**config.mk**
```make
export PLATFORM = asap7
export DESIGN_NAME = simmem_release_scheduler
export DESIGN_NICKNAME = d
export VERILOG_FILES = /design/src/rtl/simmem_release_scheduler.sv
export SDC_FILE = /design/constraint.sdc
export NUM_CORES = 1
export LEC_CHECK = 0
export ABC_AREA = 1
export ABC_CLOCK_PERIOD_IN_PS = 680
export BUFFER_PORTS_ARGS = -buffer_cell BUFx2_ASAP7_75t_R
export CELL_PAD_IN_SITES_DETAIL_PLACEMENT = 1
export CELL_PAD_IN_SITES_GLOBAL_PLACEMENT = 2
export CORE_MARGIN = 1
export CORE_UTILIZATION = 35
export CORNER = TC
export CTS_CLUSTER_DIAMETER = 50
export DETAILED_ROUTE_END_ITERATION = 8
export PLACE_DENSITY = 0.82
export SKIP_LAST_GASP = 1
export SLEW_MARGIN = 20
export SYNTH_ARGS = -nofsm -noshare
export SYNTH_HDL_FRONTEND = slang
export SYNTH_SLANG_ARGS = --single-unit
```
**constraint.sdc**
```tcl
# times in ps, capacitances in fF
create_clock -name clk_i -period 680 [get_ports clk_i]
set_clock_uncertainty 15 [all_clocks]
set_input_delay 136 -clock clk_i [delete_from_list [all_inputs] [get_ports clk_i]]
set_output_delay 136 -clock clk_i [all_outputs]
set_load 0.5 [all_outputs]
```
**src/rtl/simmem_release_scheduler.sv**
```systemverilog
// Delay-slot scheduler: holds each request for its programmed delay, then
// releases IDs in per-ID age order to the linked-list bank.
// Ports: clk_i/rst_i (sync, active-high); req_* allocate a slot (valid/ready);
// release_en_o per-ID enable; rsp_* observed bank handshake frees the
// oldest slot of that ID; occupancy_o busy-slot count; err_o sticky error.
// Optional macro SIMMEM_RELEASE_SCHEDULER_ERR_EN builds the error flag.
module simmem_release_scheduler #(
  parameter int unsigned IDWidth    = 2,
  parameter int unsigned NbSlots    = 8,
  parameter int unsigned DelayWidth = 8
) (
  input  logic                         clk_i,
  input  logic                         rst_i,
  input  logic                         req_valid_i,
  output logic                         req_ready_o,
  input  logic [IDWidth-1:0]           req_id_i,
  input  logic [DelayWidth-1:0]        req_delay_i,
  output logic [2**IDWidth-1:0]        release_en_o,
  input  logic                         rsp_valid_i,
  input  logic                         rsp_ready_i,
  input  logic [IDWidth-1:0]           rsp_id_i,
  output logic [$clog2(NbSlots):0]     occupancy_o,
  output logic                         err_o
);

  localparam int unsigned SlotW = (NbSlots > 1) ? $clog2(NbSlots) : 1;
  localparam int unsigned OccW  = $clog2(NbSlots) + 1;

  typedef enum logic [1:0] {
    SlotFree     = 2'd0,
    SlotCounting = 2'd1,
    SlotExpired  = 2'd2
  } slot_st_e;

  slot_st_e               st_q  [NbSlots];
  slot_st_e               st_d  [NbSlots];
  logic [IDWidth-1:0]     id_q  [NbSlots];
  logic [IDWidth-1:0]     id_d  [NbSlots];
  logic [DelayWidth-1:0]  cnt_q [NbSlots];
  logic [DelayWidth-1:0]  cnt_d [NbSlots];
  // age_q[j][i] set: slot j was allocated before slot i
  logic [NbSlots-1:0]     age_q [NbSlots];
  logic [NbSlots-1:0]     age_d [NbSlots];

  logic [NbSlots-1:0] busy;
  logic [NbSlots-1:0] head;
  logic               alloc_ok;
  logic [SlotW-1:0]   alloc_idx;
  logic               free_hit;
  logic [SlotW-1:0]   free_idx;
  logic               req_fire;
  logic               rsp_fire;

  always_comb begin
    for (int i = 0; i < NbSlots; i++) begin
      busy[i] = (st_q[i] != SlotFree);
    end
  end

  // Descending scan so the lowest free index wins.
  always_comb begin
    alloc_ok  = 1'b0;
    alloc_idx = '0;
    for (int i = NbSlots - 1; i >= 0; i--) begin
      if (!busy[i]) begin
        alloc_ok  = 1'b1;
        alloc_idx = SlotW'(i);
      end
    end
  end

  // A slot is head of its ID if no busy slot of the same ID is older.
  always_comb begin
    for (int i = 0; i < NbSlots; i++) begin
      head[i] = busy[i];
      for (int j = 0; j < NbSlots; j++) begin
        if (j != i && busy[j] && id_q[j] == id_q[i] && age_q[j][i]) begin
          head[i] = 1'b0;
        end
      end
    end
  end

  always_comb begin
    release_en_o = '0;
    free_hit     = 1'b0;
    free_idx     = '0;
    for (int i = 0; i < NbSlots; i++) begin
      if (head[i] && st_q[i] == SlotExpired) begin
        release_en_o[id_q[i]] = 1'b1;
        if (id_q[i] == rsp_id_i) begin
          free_hit = 1'b1;
          free_idx = SlotW'(i);
        end
      end
    end
  end

  always_comb begin
    occupancy_o = '0;
    for (int i = 0; i < NbSlots; i++) begin
      occupancy_o = occupancy_o + OccW'(busy[i]);
    end
  end

  assign req_ready_o = alloc_ok;
  assign req_fire    = req_valid_i && alloc_ok;
  assign rsp_fire    = rsp_valid_i && rsp_ready_i;

  always_comb begin
    st_d  = st_q;
    id_d  = id_q;
    cnt_d = cnt_q;
    age_d = age_q;
    for (int i = 0; i < NbSlots; i++) begin
      if (st_q[i] == SlotCounting) begin
        if (cnt_q[i] <= DelayWidth'(1)) begin
          st_d[i]  = SlotExpired;
          cnt_d[i] = '0;
        end else begin
          cnt_d[i] = cnt_q[i] - DelayWidth'(1);
        end
      end
    end
    // Only an expired head can leave; anything else is ignored.
    if (rsp_fire && free_hit) begin
      st_d[free_idx]  = SlotFree;
      cnt_d[free_idx] = '0;
    end
    // alloc_idx was free at cycle start, so never collides with free_idx.
    if (req_fire) begin
      st_d[alloc_idx]  = (req_delay_i == '0) ? SlotExpired : SlotCounting;
      id_d[alloc_idx]  = req_id_i;
      cnt_d[alloc_idx] = req_delay_i;
      age_d[alloc_idx] = '0;
      for (int j = 0; j < NbSlots; j++) begin
        if (SlotW'(j) != alloc_idx) begin
          age_d[j][alloc_idx] = 1'b1;
        end
      end
    end
  end

  always_ff @(posedge clk_i) begin
    if (rst_i) begin
      for (int i = 0; i < NbSlots; i++) begin
        st_q[i]  <= SlotFree;
        id_q[i]  <= '0;
        cnt_q[i] <= '0;
        age_q[i] <= '0;
      end
    end else begin
      for (int i = 0; i < NbSlots; i++) begin
        st_q[i]  <= st_d[i];
        id_q[i]  <= id_d[i];
        cnt_q[i] <= cnt_d[i];
        age_q[i] <= age_d[i];
      end
    end
  end

`ifdef SIMMEM_RELEASE_SCHEDULER_ERR_EN
  logic err_q;

  always_ff @(posedge clk_i) begin
    if (rst_i) begin
      err_q <= 1'b0;
    end else if (rsp_fire && !free_hit) begin
      err_q <= 1'b1;
    end
  end

  assign err_o = err_q;
`else
  assign err_o = 1'b0;
`endif

endmodule

```
==> impl_metrics.xml, run 1 <==
<?xml version="1.0" encoding="UTF-8"?>
<metrics>
  <group name="worst_setup_path">
    <metric name="cp_data_required_time" unit="ps">529</metric>
    <metric name="worst_path_largest_cell_delay" unit="ps">59</metric>
    <metric name="ff2ff_setup_slack" unit="ps">164</metric>
    <metric name="path_class" unit="">reg2out</metric>
    <metric name="critPathMostFrequentCell" unit="">FAx1_ASAP7_75t_R</metric>
    <metric name="crit-reg2reg-launch" unit="">st_q[1]</metric>
    <metric name="rr_worst_depth" unit="">10</metric>
    <metric name="crit_path_cell_trace" unit="">AND2x4 &gt; INVx3 &gt; FAx1 &gt; INVx1 &gt; FAx1 &gt; INVx1 &gt; FAx1 &gt; INVx1 &gt; AND2x2 &gt; INVx2 &gt; FAx1 &gt; XOR2x2 &gt; BUFx3</metric>
    <metric name="crit_path_end_kind" unit="">primary output</metric>
    <metric name="critPathSlowestCell" unit="">DFFHQNx1_ASAP7_75t_R</metric>
    <metric name="count_of_buffer_and_inverter_cells_on_the_critical_path" unit="">6</metric>
    <metric name="reg2reg_to" unit="">cnt_q[4]</metric>
    <metric name="startpoint" unit="">st_q[14]</metric>
    <metric name="timing.critical_path.fanout_max" unit="">4</metric>
    <metric name="critical_path_start_type" unit="">flop</metric>
    <metric name="critical_path.top_delay_family" unit="">adder cells</metric>
    <metric name="cp.arrival" unit="ps">502</metric>
  </group>
  <group name="finish">
    <metric name="n_antenna_cell" unit="">0</metric>
    <metric name="final_std_cells_w_o_fill" unit="">1436</metric>
    <metric name="drive_gt1_share" unit="%">26.9</metric>
    <metric name="final_nets" unit="">1290</metric>
    <metric name="area.growth.synth_to_final" unit="%">5.20</metric>
    <metric name="final_cell_mix" unit="">151 x NOR2x1_ASAP7_75t_R, 151 x DFFHQNx1_ASAP7_75t_R, 150 x INVx1_ASAP7_75t_R</metric>
  </group>
  <group name="floorplanning">
    <metric name="design.portCount" unit="">27</metric>
    <metric name="floorplan.core_area" unit="um2">434</metric>
    <metric name="overall_die_area" unit="um2">526</metric>
    <metric name="floorplan.die.height" unit="um">22.9</metric>
    <metric name="initial_util" unit="%">35.3</metric>
    <metric name="die_w" unit="um">22.9</metric>
    <metric name="floorplan.rows" unit="">77</metric>
  </group>
  <group name="power">
    <metric name="total_power_density_per_cell_area" unit="nW/um2">4530</metric>
    <metric name="total_power" unit="uW">730</metric>
    <metric name="total_leakage_power" unit="nW">162</metric>
    <metric name="vdd_ir_drop_max" unit="uV">1880</metric>
  </group>
  <group name="clock_network">
    <metric name="clock_latency" unit="ps">88</metric>
    <metric name="cts-root-buf" unit="">BUFx4_ASAP7_75t_R</metric>
    <metric name="cts.clk_slew.worst_paths" unit="ps">19</metric>
    <metric name="clockBufferDepth" unit="">2</metric>
    <metric name="tritoncts" unit="">built</metric>
    <metric name="clock_tree.htree_level_count" unit="">4</metric>
    <metric name="cts_made_buffers" unit="">17</metric>
    <metric name="post_cts_hold_buffer_count" unit="">0</metric>
    <metric name="cts_sinks" unit="">152</metric>
  </group>
  <group name="timing">
    <metric name="max_slew_margin" unit="%">50.1</metric>
    <metric name="timing.final.max_slew_violations" unit="">0</metric>
    <metric name="fmax" unit="MHz">1530</metric>
    <metric name="final_min_period_over_clock_period" unit="%">96.0</metric>
    <metric name="final.min_clock_period" unit="ps">653</metric>
    <metric name="timing_hold_violations_final" unit="">0</metric>
    <metric name="finalSetupTns" unit="ps">0</metric>
    <metric name="hold-worst-slack" unit="ps">49.5</metric>
    <metric name="timing_worst_slew_pin_value" unit="ps">160</metric>
    <metric name="final_number_of_setup_violating_endpoints" unit="">0</metric>
  </group>
  <group name="route">
    <metric name="route.vias.total" unit="">10500</metric>
    <metric name="via_per_inst" unit="">7.33</metric>
    <metric name="drt-pass1-iter-count" unit="">4</metric>
    <metric name="routedWlPerCell" unit="um">2.60</metric>
    <metric name="post-route-drc-count" unit="">0</metric>
    <metric name="m3RoutedLength" unit="um">1890</metric>
    <metric name="m4RoutedLength" unit="um">195</metric>
    <metric name="totalWireLength" unit="um">3730</metric>
    <metric name="detail_route.wirelength.m2" unit="um">1620</metric>
    <metric name="route.antenna.remaining_nets" unit="">0</metric>
    <metric name="drt_iter0_drc" unit="">192</metric>
  </group>
  <group name="min_path">
    <metric name="worst_hold_path_type" unit="">reg2reg</metric>
    <metric name="hold_start" unit="">age_q[40]</metric>
    <metric name="holdPathEnd" unit="">age_q[40]</metric>
    <metric name="worst_hold_path.num_cells" unit="">2</metric>
  </group>
  <group name="logic_synthesis">
    <metric name="synth-main-ff-cell" unit="">DFFHQNx1_ASAP7_75t_R</metric>
    <metric name="synth_nets" unit="">1290</metric>
    <metric name="synth_cell_type_count" unit="">44</metric>
    <metric name="seq_area_frac_synth" unit="%">28.9</metric>
    <metric name="number_of_warnings_issued_by_yosys" unit="">1</metric>
    <metric name="adder_and_majority_cell_fraction_of_the_synthesized_area" unit="%">0.532</metric>
    <metric name="postSynthCellCount" unit="">1269</metric>
    <metric name="register_bit_total_from_synthesis" unit="">152</metric>
    <metric name="synth_comb_area_leader" unit="">simple AND/OR/NAND/NOR gates</metric>
    <metric name="synth_simple_gate_area_share" unit="%">30.5</metric>
    <metric name="synth_top_cell_area_share" unit="%">28.9</metric>
    <metric name="synth_xor_area_share" unit="%">10.2</metric>
    <metric name="synthesis.area" unit="um2">153</metric>
    <metric name="synth_compound_gate_area_share" unit="%">21.2</metric>
    <metric name="post-synth-top-area-cell" unit="">DFFHQNx1_ASAP7_75t_R</metric>
    <metric name="synth_async_sr_flop_share" unit="%">0</metric>
    <metric name="synth_top_cells_by_area" unit="">DFFHQNx1_ASAP7_75t_R 29%, NOR2x1_ASAP7_75t_R 8.6%, NAND2x1_ASAP7_75t_R 8.1%</metric>
    <metric name="synth.avg_cell_area" unit="um2">0.121</metric>
  </group>
  <group name="global_route">
    <metric name="grt_start_max_net_pins" unit="">44</metric>
    <metric name="vias_in_the_first_global_route" unit="">9908</metric>
    <metric name="grtUsageTotal" unit="%">8.63</metric>
    <metric name="grt_pass1_wl" unit="um">5610</metric>
    <metric name="grt_remaining_overflow" unit="">0</metric>
  </group>
  <group name="placed_design">
    <metric name="place.gp.congestion" unit="">0.563</metric>
    <metric name="numPlacedInstances" unit="">1392</metric>
    <metric name="dp_hpwl" unit="um">2790</metric>
    <metric name="io_buffers" unit="">25</metric>
  </group>
  <group name="outcome">
    <metric name="run_status" unit="">finished clean</metric>
  </group>
  <group name="run">
    <metric name="cap_viol_max_count" unit="">0</metric>
  </group>
</metrics>
-- state kept, by name (all words and copies together) (netlist names) --
| signal | count |
|---|---|
| age_q | 56 |
| cnt_q | 64 |
| id_q | 16 |
| st_q | 16 |
-- layer usage --
metal	part of all wire [%]	vias to the layer above	GRT usage [%]
M1	-	4064	-
M2	43	6038	20.6
M3	51	377	18.1
M4	5.2	41	1.69
M5	0.91	0	1.21
M6	0	0	0
M7	0	-	0
-- worst max path at each step --
stage                           endpoint  slack (ps)  cells past startpoint
final                     occupancy_o[2]          27                     13
after floorplan           occupancy_o[2]         107                     13
after detailed placement  occupancy_o[2]          70                     13
after global placement    occupancy_o[2]          69                     13
after global routing      occupancy_o[2]       -0.07                     13
after CTS                 occupancy_o[2]           2                     13
-- where the power goes --
group	internal (mW)	switching, mW	leakage [nW]	total (mW)
clock	0.137	0.123	7.78	0.261
combinational	0.0741	0.0915	121	0.166
sequential	0.288	0.0157	33.5	0.304
total	0.500	0.230	162	0.730
-- cells by family after synthesis --
logic type / after synthesis
AOI/OAI and AO/OA: 292
xor gates and xnor gates: 97
adders and majority gates: 4
buffers and inverters: 227
DFF: 152
other: 1
and+or+nand+nor: 496
-- through the flow --
step	worst slack, ps	area (um2)	utilization (%)
after floorplan	107	153	-
after global placement	68.8	154	35.5
after detailed placement	69.6	154	35.5
after CTS	2.16	161	37.1
after global routing	-0.0714	161	37.1
final	26.9	161	37.1
-- Yosys cell counts (all sizes together) (2+ instances only) --
| library cell | count |
|---|---|
| AO22 | 14 |
| OA211 | 7 |
| NOR2 | 161 |
| NOR3 | 9 |
| AND4 | 10 |
| XOR2 | 56 |
| OR4 | 4 |
| AO21 | 57 |
| INV | 165 |
| OA22 | 2 |
| OR3 | 18 |
| NAND2 | 151 |
| OA21 | 62 |
| XNOR2 | 41 |
| AO32 | 3 |
| OAI21 | 66 |
| AOI21 | 63 |
| BUF | 62 |
| FA | 4 |
| AOI211 | 2 |
| DFFHQN | 152 |
| AOI22 | 4 |
| AND2 | 60 |
| NAND3 | 7 |
| OAI22 | 10 |
| AND5 | 5 |
| OR2 | 4 |
| AND3 | 66 |
-- worst reg2reg max path, stage delays in order (launching register included) --
cell and delay, ps:
DFFHQNx1_ASAP7_75t_R 78, AND2x4_ASAP7_75t_R 43, INVx3_ASAP7_75t_R 24, AND4x1_ASAP7_75t_R 42, AND2x4_ASAP7_75t_R 27, NOR2x2_ASAP7_75t_R 17
AND3x1_ASAP7_75t_R 31, AND2x2_ASAP7_75t_R 60, AOI211x1_ASAP7_75t_R 111, OAI21x1_ASAP7_75t_R 33, AOI21x1_ASAP7_75t_R 17
-- repair_timing --
item / in CTS / in global routing
resized for setup: 2 / 4
setup endpoints to repair: 2 / 2
pin swaps: 5 / 6
setup buffers: 9 / 3
-- cell type report --
| class | instances | area, um2 |
|---|---|---|
| Clock inverter | 12 | 1.68 |
| Clock buffer | 20 | 4.13 |
| Inverter | 165 | 7.55 |
| Fill cell | 2576 | 273 |
| Multi-Input combinational cell | 889 | 95.7 |
| Tie cell | 1 | 0.0437 |
| Sequential cell | 152 | 44.3 |
| Timing Repair Buffer | 43 | 3.47 |
| Tap cell | 154 | 4.49 |
No activity file was read; power rests on OpenSTA's default activity.
==> run 2, diff against run 1 <==
- ABC_AREA: 1 -> not set
- PLACE_DENSITY: 0.82 -> 0.8
==> impl_metrics.xml, run 2 <==
<?xml version="1.0" encoding="UTF-8"?>
<metrics>
  <group name="floorplanning">
    <metric name="floorplan.core_area" unit="um2">362</metric>
    <metric name="overall_die_area" unit="um2">450</metric>
    <metric name="die_w" unit="um">21.2</metric>
    <metric name="initial_util" unit="%">35.6</metric>
    <metric name="design.portCount" unit="">27</metric>
    <metric name="floorplan.rows" unit="">70</metric>
    <metric name="floorplan.die.height" unit="um">21.2</metric>
  </group>
  <group name="finish">
    <metric name="final_nets" unit="">956</metric>
    <metric name="area.growth.synth_to_final" unit="%">6.17</metric>
    <metric name="seqCellArea" unit="um2">44.3</metric>
    <metric name="largest_reg_flops" unit="">64</metric>
    <metric name="leading_registers_by_flop_count" unit="">cnt_q x64, age_q x56</metric>
    <metric name="top_register" unit="">cnt_q</metric>
    <metric name="drive_gt1_share" unit="%">38.0</metric>
    <metric name="final_common_cell" unit="">DFFHQNx1_ASAP7_75t_R</metric>
    <metric name="n_antenna_cell" unit="">0</metric>
    <metric name="final_cell_mix" unit="">151 x DFFHQNx1_ASAP7_75t_R, 67 x XOR2x2_ASAP7_75t_R, 62 x AO32x1_ASAP7_75t_R</metric>
    <metric name="multi_input_area" unit="um2">77.3</metric>
    <metric name="filler_cell_count" unit="">2048</metric>
  </group>
  <group name="logic_synthesis">
    <metric name="synth_top_cell_area_share" unit="%">34.3</metric>
    <metric name="register_bit_total_from_synthesis" unit="">152</metric>
    <metric name="synth-main-ff-cell" unit="">DFFHQNx1_ASAP7_75t_R</metric>
    <metric name="synth_async_sr_flop_share" unit="%">0</metric>
    <metric name="postSynthCellCount" unit="">930</metric>
    <metric name="synth.avg_cell_area" unit="um2">0.139</metric>
    <metric name="post-synth-top-area-cell" unit="">DFFHQNx1_ASAP7_75t_R</metric>
    <metric name="post-synth-top-count-cell" unit="">DFFHQNx1_ASAP7_75t_R</metric>
    <metric name="synthesis.area" unit="um2">129</metric>
    <metric name="synth_cell_type_count" unit="">44</metric>
    <metric name="seq_area_frac_synth" unit="%">34.3</metric>
    <metric name="synth_nets" unit="">951</metric>
    <metric name="synth_common_cells" unit="">152 x DFFHQNx1_ASAP7_75t_R, 67 x XOR2x2_ASAP7_75t_R, 62 x AND2x2_ASAP7_75t_R, 62 x AO32x1_ASAP7_75t_R, 52 x OR4x1_ASAP7_75t_R</metric>
    <metric name="number_of_warnings_issued_by_yosys" unit="">1</metric>
    <metric name="synth_top_cells_by_area" unit="">DFFHQNx1_ASAP7_75t_R 34%, XOR2x2_ASAP7_75t_R 8.3%, XNOR2x2_ASAP7_75t_R 6.0%</metric>
  </group>
  <group name="power">
    <metric name="vdd_ir_drop_max" unit="uV">2560</metric>
    <metric name="total_leakage_power" unit="nW">137</metric>
    <metric name="total_power_density_per_cell_area" unit="nW/um2">7090</metric>
    <metric name="total_power" unit="uW">972</metric>
  </group>
  <group name="timing">
    <metric name="fmax" unit="MHz">1510</metric>
    <metric name="hold-worst-slack" unit="ps">37.4</metric>
    <metric name="finalSetupTns" unit="ps">0</metric>
    <metric name="timing_worst_slew_pin_value" unit="ps">140</metric>
    <metric name="final_min_period_over_clock_period" unit="%">97.2</metric>
    <metric name="final.min_clock_period" unit="ps">661</metric>
    <metric name="timing_hold_violations_final" unit="">0</metric>
    <metric name="max_slew_margin" unit="%">56.2</metric>
    <metric name="timing.final.max_slew_violations" unit="">0</metric>
    <metric name="final_number_of_setup_violating_endpoints" unit="">0</metric>
  </group>
  <group name="clock_network">
    <metric name="cts_sinks" unit="">152</metric>
    <metric name="post_cts_hold_buffer_count" unit="">0</metric>
    <metric name="clockBufferDepth" unit="">2</metric>
    <metric name="cts.clk_slew.worst_paths" unit="ps">17</metric>
    <metric name="tritoncts" unit="">built</metric>
    <metric name="cts-root-buf" unit="">BUFx4_ASAP7_75t_R</metric>
    <metric name="clock_latency" unit="ps">87</metric>
    <metric name="cts_made_buffers" unit="">17</metric>
    <metric name="clock_tree.htree_level_count" unit="">4</metric>
  </group>
  <group name="worst_setup_path">
    <metric name="path_class" unit="">reg2out</metric>
    <metric name="cp_data_required_time" unit="ps">529</metric>
    <metric name="critical_path_start_type" unit="">flop</metric>
    <metric name="timing.critical_path.fanout_max" unit="">6</metric>
    <metric name="crit_path_end_kind" unit="">primary output</metric>
    <metric name="cp.arrival" unit="ps">510</metric>
  </group>
  <group name="global_route">
    <metric name="grtUsageTotal" unit="%">9.41</metric>
    <metric name="grt_start_max_net_pins" unit="">50</metric>
    <metric name="grt_remaining_overflow" unit="">0</metric>
    <metric name="vias_in_the_first_global_route" unit="">8613</metric>
    <metric name="grt_pass1_wl" unit="um">5210</metric>
  </group>
  <group name="route">
    <metric name="drt-pass1-iter-count" unit="">4</metric>
    <metric name="route.vias.total" unit="">9607</metric>
    <metric name="post-route-drc-count" unit="">0</metric>
    <metric name="detail_route.wirelength.m2" unit="um">1420</metric>
    <metric name="m4RoutedLength" unit="um">321</metric>
    <metric name="totalWireLength" unit="um">3550</metric>
    <metric name="drt_iter0_drc" unit="">235</metric>
    <metric name="m3RoutedLength" unit="um">1750</metric>
    <metric name="route.antenna.remaining_nets" unit="">0</metric>
    <metric name="via_per_inst" unit="">8.84</metric>
    <metric name="routedWlPerCell" unit="um">3.26</metric>
  </group>
  <group name="outcome">
    <metric name="run_status" unit="">finished clean</metric>
  </group>
  <group name="placed_design">
    <metric name="place.gp.congestion" unit="">0.614</metric>
    <metric name="io_buffers" unit="">25</metric>
    <metric name="dp_hpwl" unit="um">2500</metric>
  </group>
  <group name="min_path">
    <metric name="worst_hold_path_type" unit="">reg2reg</metric>
  </group>
  <group name="run">
    <metric name="cap_viol_max_count" unit="">0</metric>
  </group>
</metrics>
[run 2: layout make-up]
class / instances / area share (%)
tie: 1 / 0.0319
tap: 140 / 2.98
multi-input combinational: 669 / 56.4
clock buffer: 21 / 3.16
clock inverter: 10 / 0.872
sequential: 152 / 32.3
inverter: 51 / 1.70
timing repair buffer: 43 / 2.52
[run 2: what timing repair did]
action / in CTS / in global routing
setup buffers: 5 / 9
gates resized for setup: 3 / 2
hold endpoints to repair: 0 / 0
setup endpoints to repair: 2 / 2
pin swaps: 1 / 7
[run 2: worst max-delay path: stages, from the launching register on]
cell and delay (ps):
DFFHQNx1_ASAP7_75t_R 61, AND2x4_ASAP7_75t_R 28, INVx2_ASAP7_75t_R 15, FAx1_ASAP7_75t_R 53, INVx1_ASAP7_75t_R 20, FAx1_ASAP7_75t_R 48, INVx1_ASAP7_75t_R 18, FAx1_ASAP7_75t_R 59
AO21x1_ASAP7_75t_R 34, FAx1_ASAP7_75t_R 26, XNOR2x2_ASAP7_75t_R 42, BUFx2_ASAP7_75t_R 18
[run 2: cell families after synthesis]
kind of cell | after synthesis | synth area share (%)
AO/OA/AOI/OAI | 245 | 22.1
XOR/XNOR | 115 | 14.3
adder cells (fa/ha/maj) | 4 | 0.632
buffers and inverters | 108 | 5.86
flip-flops | 152 | 34.3
other | 1 | 0.0339
AND/OR/NAND/NOR | 305 | 22.7
[run 2: per-layer routing]
layer	vias to the layer above	GRT usage [%]	share of wire, %
M1	3434	-	-
M2	5467	22.4	40
M3	655	19.2	49
M4	51	2.25	9.0
M5	0	1.58	1.5
M6	0	0	0
M7	-	0	0
[run 2: stage by stage]
step	util [%]	setup WS, ps	cells	area, um2
5_1_grt	37.8	-0.643	1087	137
6_report	37.8	19.3	1087	137
3_5_place_dp	35.9	67.1	1042	130
3_3_place_gp	35.9	71.3	1042	130
4_1_cts	37.6	2.34	1078	136
2_1_floorplan	-	125	930	129
[run 2: worst paths after layout]
path                            slack, ps  cells after the start      start              to
worst min register to register         37                      1  age_q[45]       age_q[45]
worst max register to register        201                      8    id_q[2]       cnt_q[33]
worst min-delay path                   37                      1  age_q[45]       age_q[45]
worst max-delay path                   19                     11   st_q[14]  occupancy_o[2]
[run 2: where the power goes]
group,switching (mW),internal [mW]
clock network,0.116,0.141
registers,0.0466,0.334
logic,0.163,0.171
==> run 3, diff against run 2 <==
- CELL_PAD_IN_SITES_DETAIL_PLACEMENT: 1 -> not set
- CELL_PAD_IN_SITES_GLOBAL_PLACEMENT: 2 -> not set
- PLACE_DENSITY: 0.8 -> 0.63
==> impl_metrics.xml, run 3 (synthesis results as in run 2) <==
<?xml version="1.0" encoding="UTF-8"?>
<metrics>
  <group name="worst_setup_path">
    <metric name="timing.critical_path.fanout_max" unit="">6</metric>
    <metric name="cp_data_required_time" unit="ps">529</metric>
    <metric name="worstSetupEndpoint" unit="">occupancy_o[2]</metric>
    <metric name="startpoint" unit="">st_q[13]</metric>
    <metric name="reg2reg_to" unit="">cnt_q[23]</metric>
    <metric name="worst_path_largest_cell_delay" unit="ps">61</metric>
    <metric name="crit_path_cell_trace" unit="">AND2x4 &gt; INVx2 &gt; FAx1 &gt; INVx1 &gt; FAx1 &gt; INVx1 &gt; FAx1 &gt; AO21x1 &gt; FAx1 &gt; XNOR2x2 &gt; BUFx2</metric>
    <metric name="cp.arrival" unit="ps">507</metric>
    <metric name="rr_worst_depth" unit="">8</metric>
    <metric name="crit-reg2reg-launch" unit="">st_q[11]</metric>
    <metric name="critPathMostFrequentCell" unit="">FAx1_ASAP7_75t_R</metric>
    <metric name="path_class" unit="">reg2out</metric>
    <metric name="crit_path_end_kind" unit="">primary output</metric>
    <metric name="ff2ff_setup_slack" unit="ps">205</metric>
    <metric name="critPathSlowestCell" unit="">FAx1_ASAP7_75t_R</metric>
    <metric name="critical_path_start_type" unit="">flop</metric>
  </group>
  <group name="finish">
    <metric name="n_antenna_cell" unit="">0</metric>
    <metric name="multi_input_area" unit="um2">77.3</metric>
    <metric name="final_std_cells_w_o_fill" unit="">1089</metric>
    <metric name="drive_gt1_share" unit="%">38.1</metric>
    <metric name="filler_cell_count" unit="">1634</metric>
    <metric name="leading_registers_by_flop_count" unit="">cnt_q x64, age_q x56</metric>
    <metric name="final_common_cell" unit="">DFFHQNx1_ASAP7_75t_R</metric>
    <metric name="area.growth.synth_to_final" unit="%">6.39</metric>
    <metric name="top_register" unit="">cnt_q</metric>
    <metric name="postLayoutCellArea" unit="um2">137</metric>
    <metric name="seqCellArea" unit="um2">44.3</metric>
    <metric name="final_cell_mix" unit="">151 x DFFHQNx1_ASAP7_75t_R, 67 x XOR2x2_ASAP7_75t_R, 62 x AO32x1_ASAP7_75t_R</metric>
    <metric name="largest_reg_flops" unit="">64</metric>
    <metric name="final_nets" unit="">957</metric>
    <metric name="post-route-util" unit="%">37.9</metric>
  </group>
  <group name="route">
    <metric name="route.antenna.remaining_nets" unit="">0</metric>
    <metric name="post-route-drc-count" unit="">0</metric>
    <metric name="m3RoutedLength" unit="um">1610</metric>
    <metric name="drt-pass1-iter-count" unit="">4</metric>
    <metric name="m4RoutedLength" unit="um">304</metric>
    <metric name="routedWlPerCell" unit="um">2.97</metric>
    <metric name="totalWireLength" unit="um">3240</metric>
    <metric name="detail_route.wirelength.m2" unit="um">1230</metric>
    <metric name="route.vias.total" unit="">9489</metric>
    <metric name="via_per_inst" unit="">8.71</metric>
    <metric name="drt_iter0_drc" unit="">344</metric>
  </group>
  <group name="timing">
    <metric name="final_number_of_setup_violating_endpoints" unit="">0</metric>
    <metric name="max_slew_margin" unit="%">55.2</metric>
    <metric name="final.min_clock_period" unit="ps">658</metric>
    <metric name="fmax" unit="MHz">1520</metric>
    <metric name="timing_hold_violations_final" unit="">0</metric>
    <metric name="final_min_period_over_clock_period" unit="%">96.7</metric>
    <metric name="timing.final.max_slew_violations" unit="">0</metric>
    <metric name="timing_worst_slew_pin_value" unit="ps">143</metric>
  </group>
  <group name="placed_design">
    <metric name="io_buffers" unit="">25</metric>
    <metric name="place.gp.congestion" unit="">0.647</metric>
    <metric name="numPlacedInstances" unit="">1042</metric>
    <metric name="dp_hpwl" unit="um">2300</metric>
    <metric name="post_dp_cell_area" unit="um2">130</metric>
  </group>
  <group name="clock_network">
    <metric name="clock_latency" unit="ps">87</metric>
    <metric name="cts_made_buffers" unit="">17</metric>
    <metric name="tritoncts" unit="">built</metric>
    <metric name="cts-root-buf" unit="">BUFx4_ASAP7_75t_R</metric>
    <metric name="clock_tree.htree_level_count" unit="">4</metric>
    <metric name="clockBufferDepth" unit="">2</metric>
    <metric name="cts.clk_slew.worst_paths" unit="ps">17</metric>
    <metric name="cts_sinks" unit="">152</metric>
  </group>
  <group name="run">
    <metric name="cap_viol_max_count" unit="">0</metric>
  </group>
  <group name="floorplanning">
    <metric name="overall_die_area" unit="um2">450</metric>
    <metric name="floorplan.core_area" unit="um2">362</metric>
    <metric name="initial_util" unit="%">35.6</metric>
    <metric name="floorplan.rows" unit="">70</metric>
    <metric name="die_w" unit="um">21.2</metric>
    <metric name="floorplan.die.height" unit="um">21.2</metric>
    <metric name="design.portCount" unit="">27</metric>
  </group>
  <group name="global_route">
    <metric name="grt_start_max_net_pins" unit="">47</metric>
    <metric name="grt_remaining_overflow" unit="">0</metric>
    <metric name="grtUsageTotal" unit="%">8.53</metric>
    <metric name="vias_in_the_first_global_route" unit="">8222</metric>
    <metric name="grt_pass1_wl" unit="um">4730</metric>
  </group>
  <group name="outcome">
    <metric name="run_status" unit="">finished clean</metric>
  </group>
  <group name="power">
    <metric name="total_power" unit="uW">975</metric>
    <metric name="vdd_ir_drop_max" unit="uV">2240</metric>
    <metric name="total_leakage_power" unit="nW">137</metric>
    <metric name="total_power_density_per_cell_area" unit="nW/um2">7100</metric>
  </group>
  <group name="min_path">
    <metric name="worst_hold_path_type" unit="">reg2reg</metric>
  </group>
</metrics>
run 3: changes by cell type in the layout (fill, tap and decap cells not counted), moves of 2 or more:
cell,delta
BUFx3_ASAP7_75t_R,+2
BUFx4f_ASAP7_75t_R,+2
INVx3_ASAP7_75t_R,-2
INVx5_ASAP7_75t_R,+3
INVx6_ASAP7_75t_R,-3
run 3: how the worst min path moves through the flow:
stage | from | to | slack, ps | cells after the start
5_1_grt | age_q[44] | age_q[44] | 38 | 1
3_5_place_dp | age_q[37] | age_q[37] | 37 | 1
2_1_floorplan | age_q[13] | age_q[13] | 35 | 1
6_report | age_q[12] | age_q[12] | 37 | 1
3_3_place_gp | age_q[12] | age_q[12] | 37 | 1
4_1_cts | age_q[12] | age_q[12] | 37 | 1
run 3: metal layers:
metal	share of wire [%]	GRT usage (%)
M2	38	19.7
M3	50	17.5
M4	9.4	2.11
M5	3.0	2.02
M6	0	0
M7	0	0
run 3: power by group:
part | switching, mW | internal, mW | total, mW
combinational | 0.159 | 0.179 | 0.338
clock | 0.115 | 0.141 | 0.256
sequential | 0.0472 | 0.334 | 0.381
run 3: repair_timing:
| item | CTS | global route |
|---|---|---|
| resized for setup | 3 | 2 |
| hold buffers | 0 | 0 |
| endpoints found under the setup margin | 2 | 2 |
| setup buffers | 5 | 10 |
| pin swaps | 1 | 8 |
run 3: area by class of cell:
type	count	share of cell area, %
clock buffers	23	3.23
multi-input cells	669	56.3
clock inverters	9	0.987
flip-flops and latches	152	32.3
well taps	140	2.97
inverters	51	1.70
repair buffers	44	2.54
tie cells	1	0.0318
run 3: critical path: cells and delay by family, from the launching register on:
| kind | cells | cell delay [ps] |
|---|---|---|
| buffers and inverters | 4 | 71 |
| flip-flops | 1 | 60 |
| AND/OR/NAND/NOR | 1 | 27 |
| AO/OA/AOI/OAI | 1 | 34 |
| XOR/XNOR | 1 | 40 |
| adder cells (fa/ha/maj) | 4 | 186 |
run 3: per-stage QoR:
step / TNS [ps] / hold WS [ps] / worst slack, ps
2_1_floorplan: 0 / 34.8 / 125
3_3_place_gp: 0 / 37.4 / 71.2
4_1_cts: 0 / 37.4 / 0.0442
3_5_place_dp: 0 / 36.8 / 65.4
5_1_grt: -1.28 / 38.1 / -1.28
6_report: 0 / 37.3 / 22.1
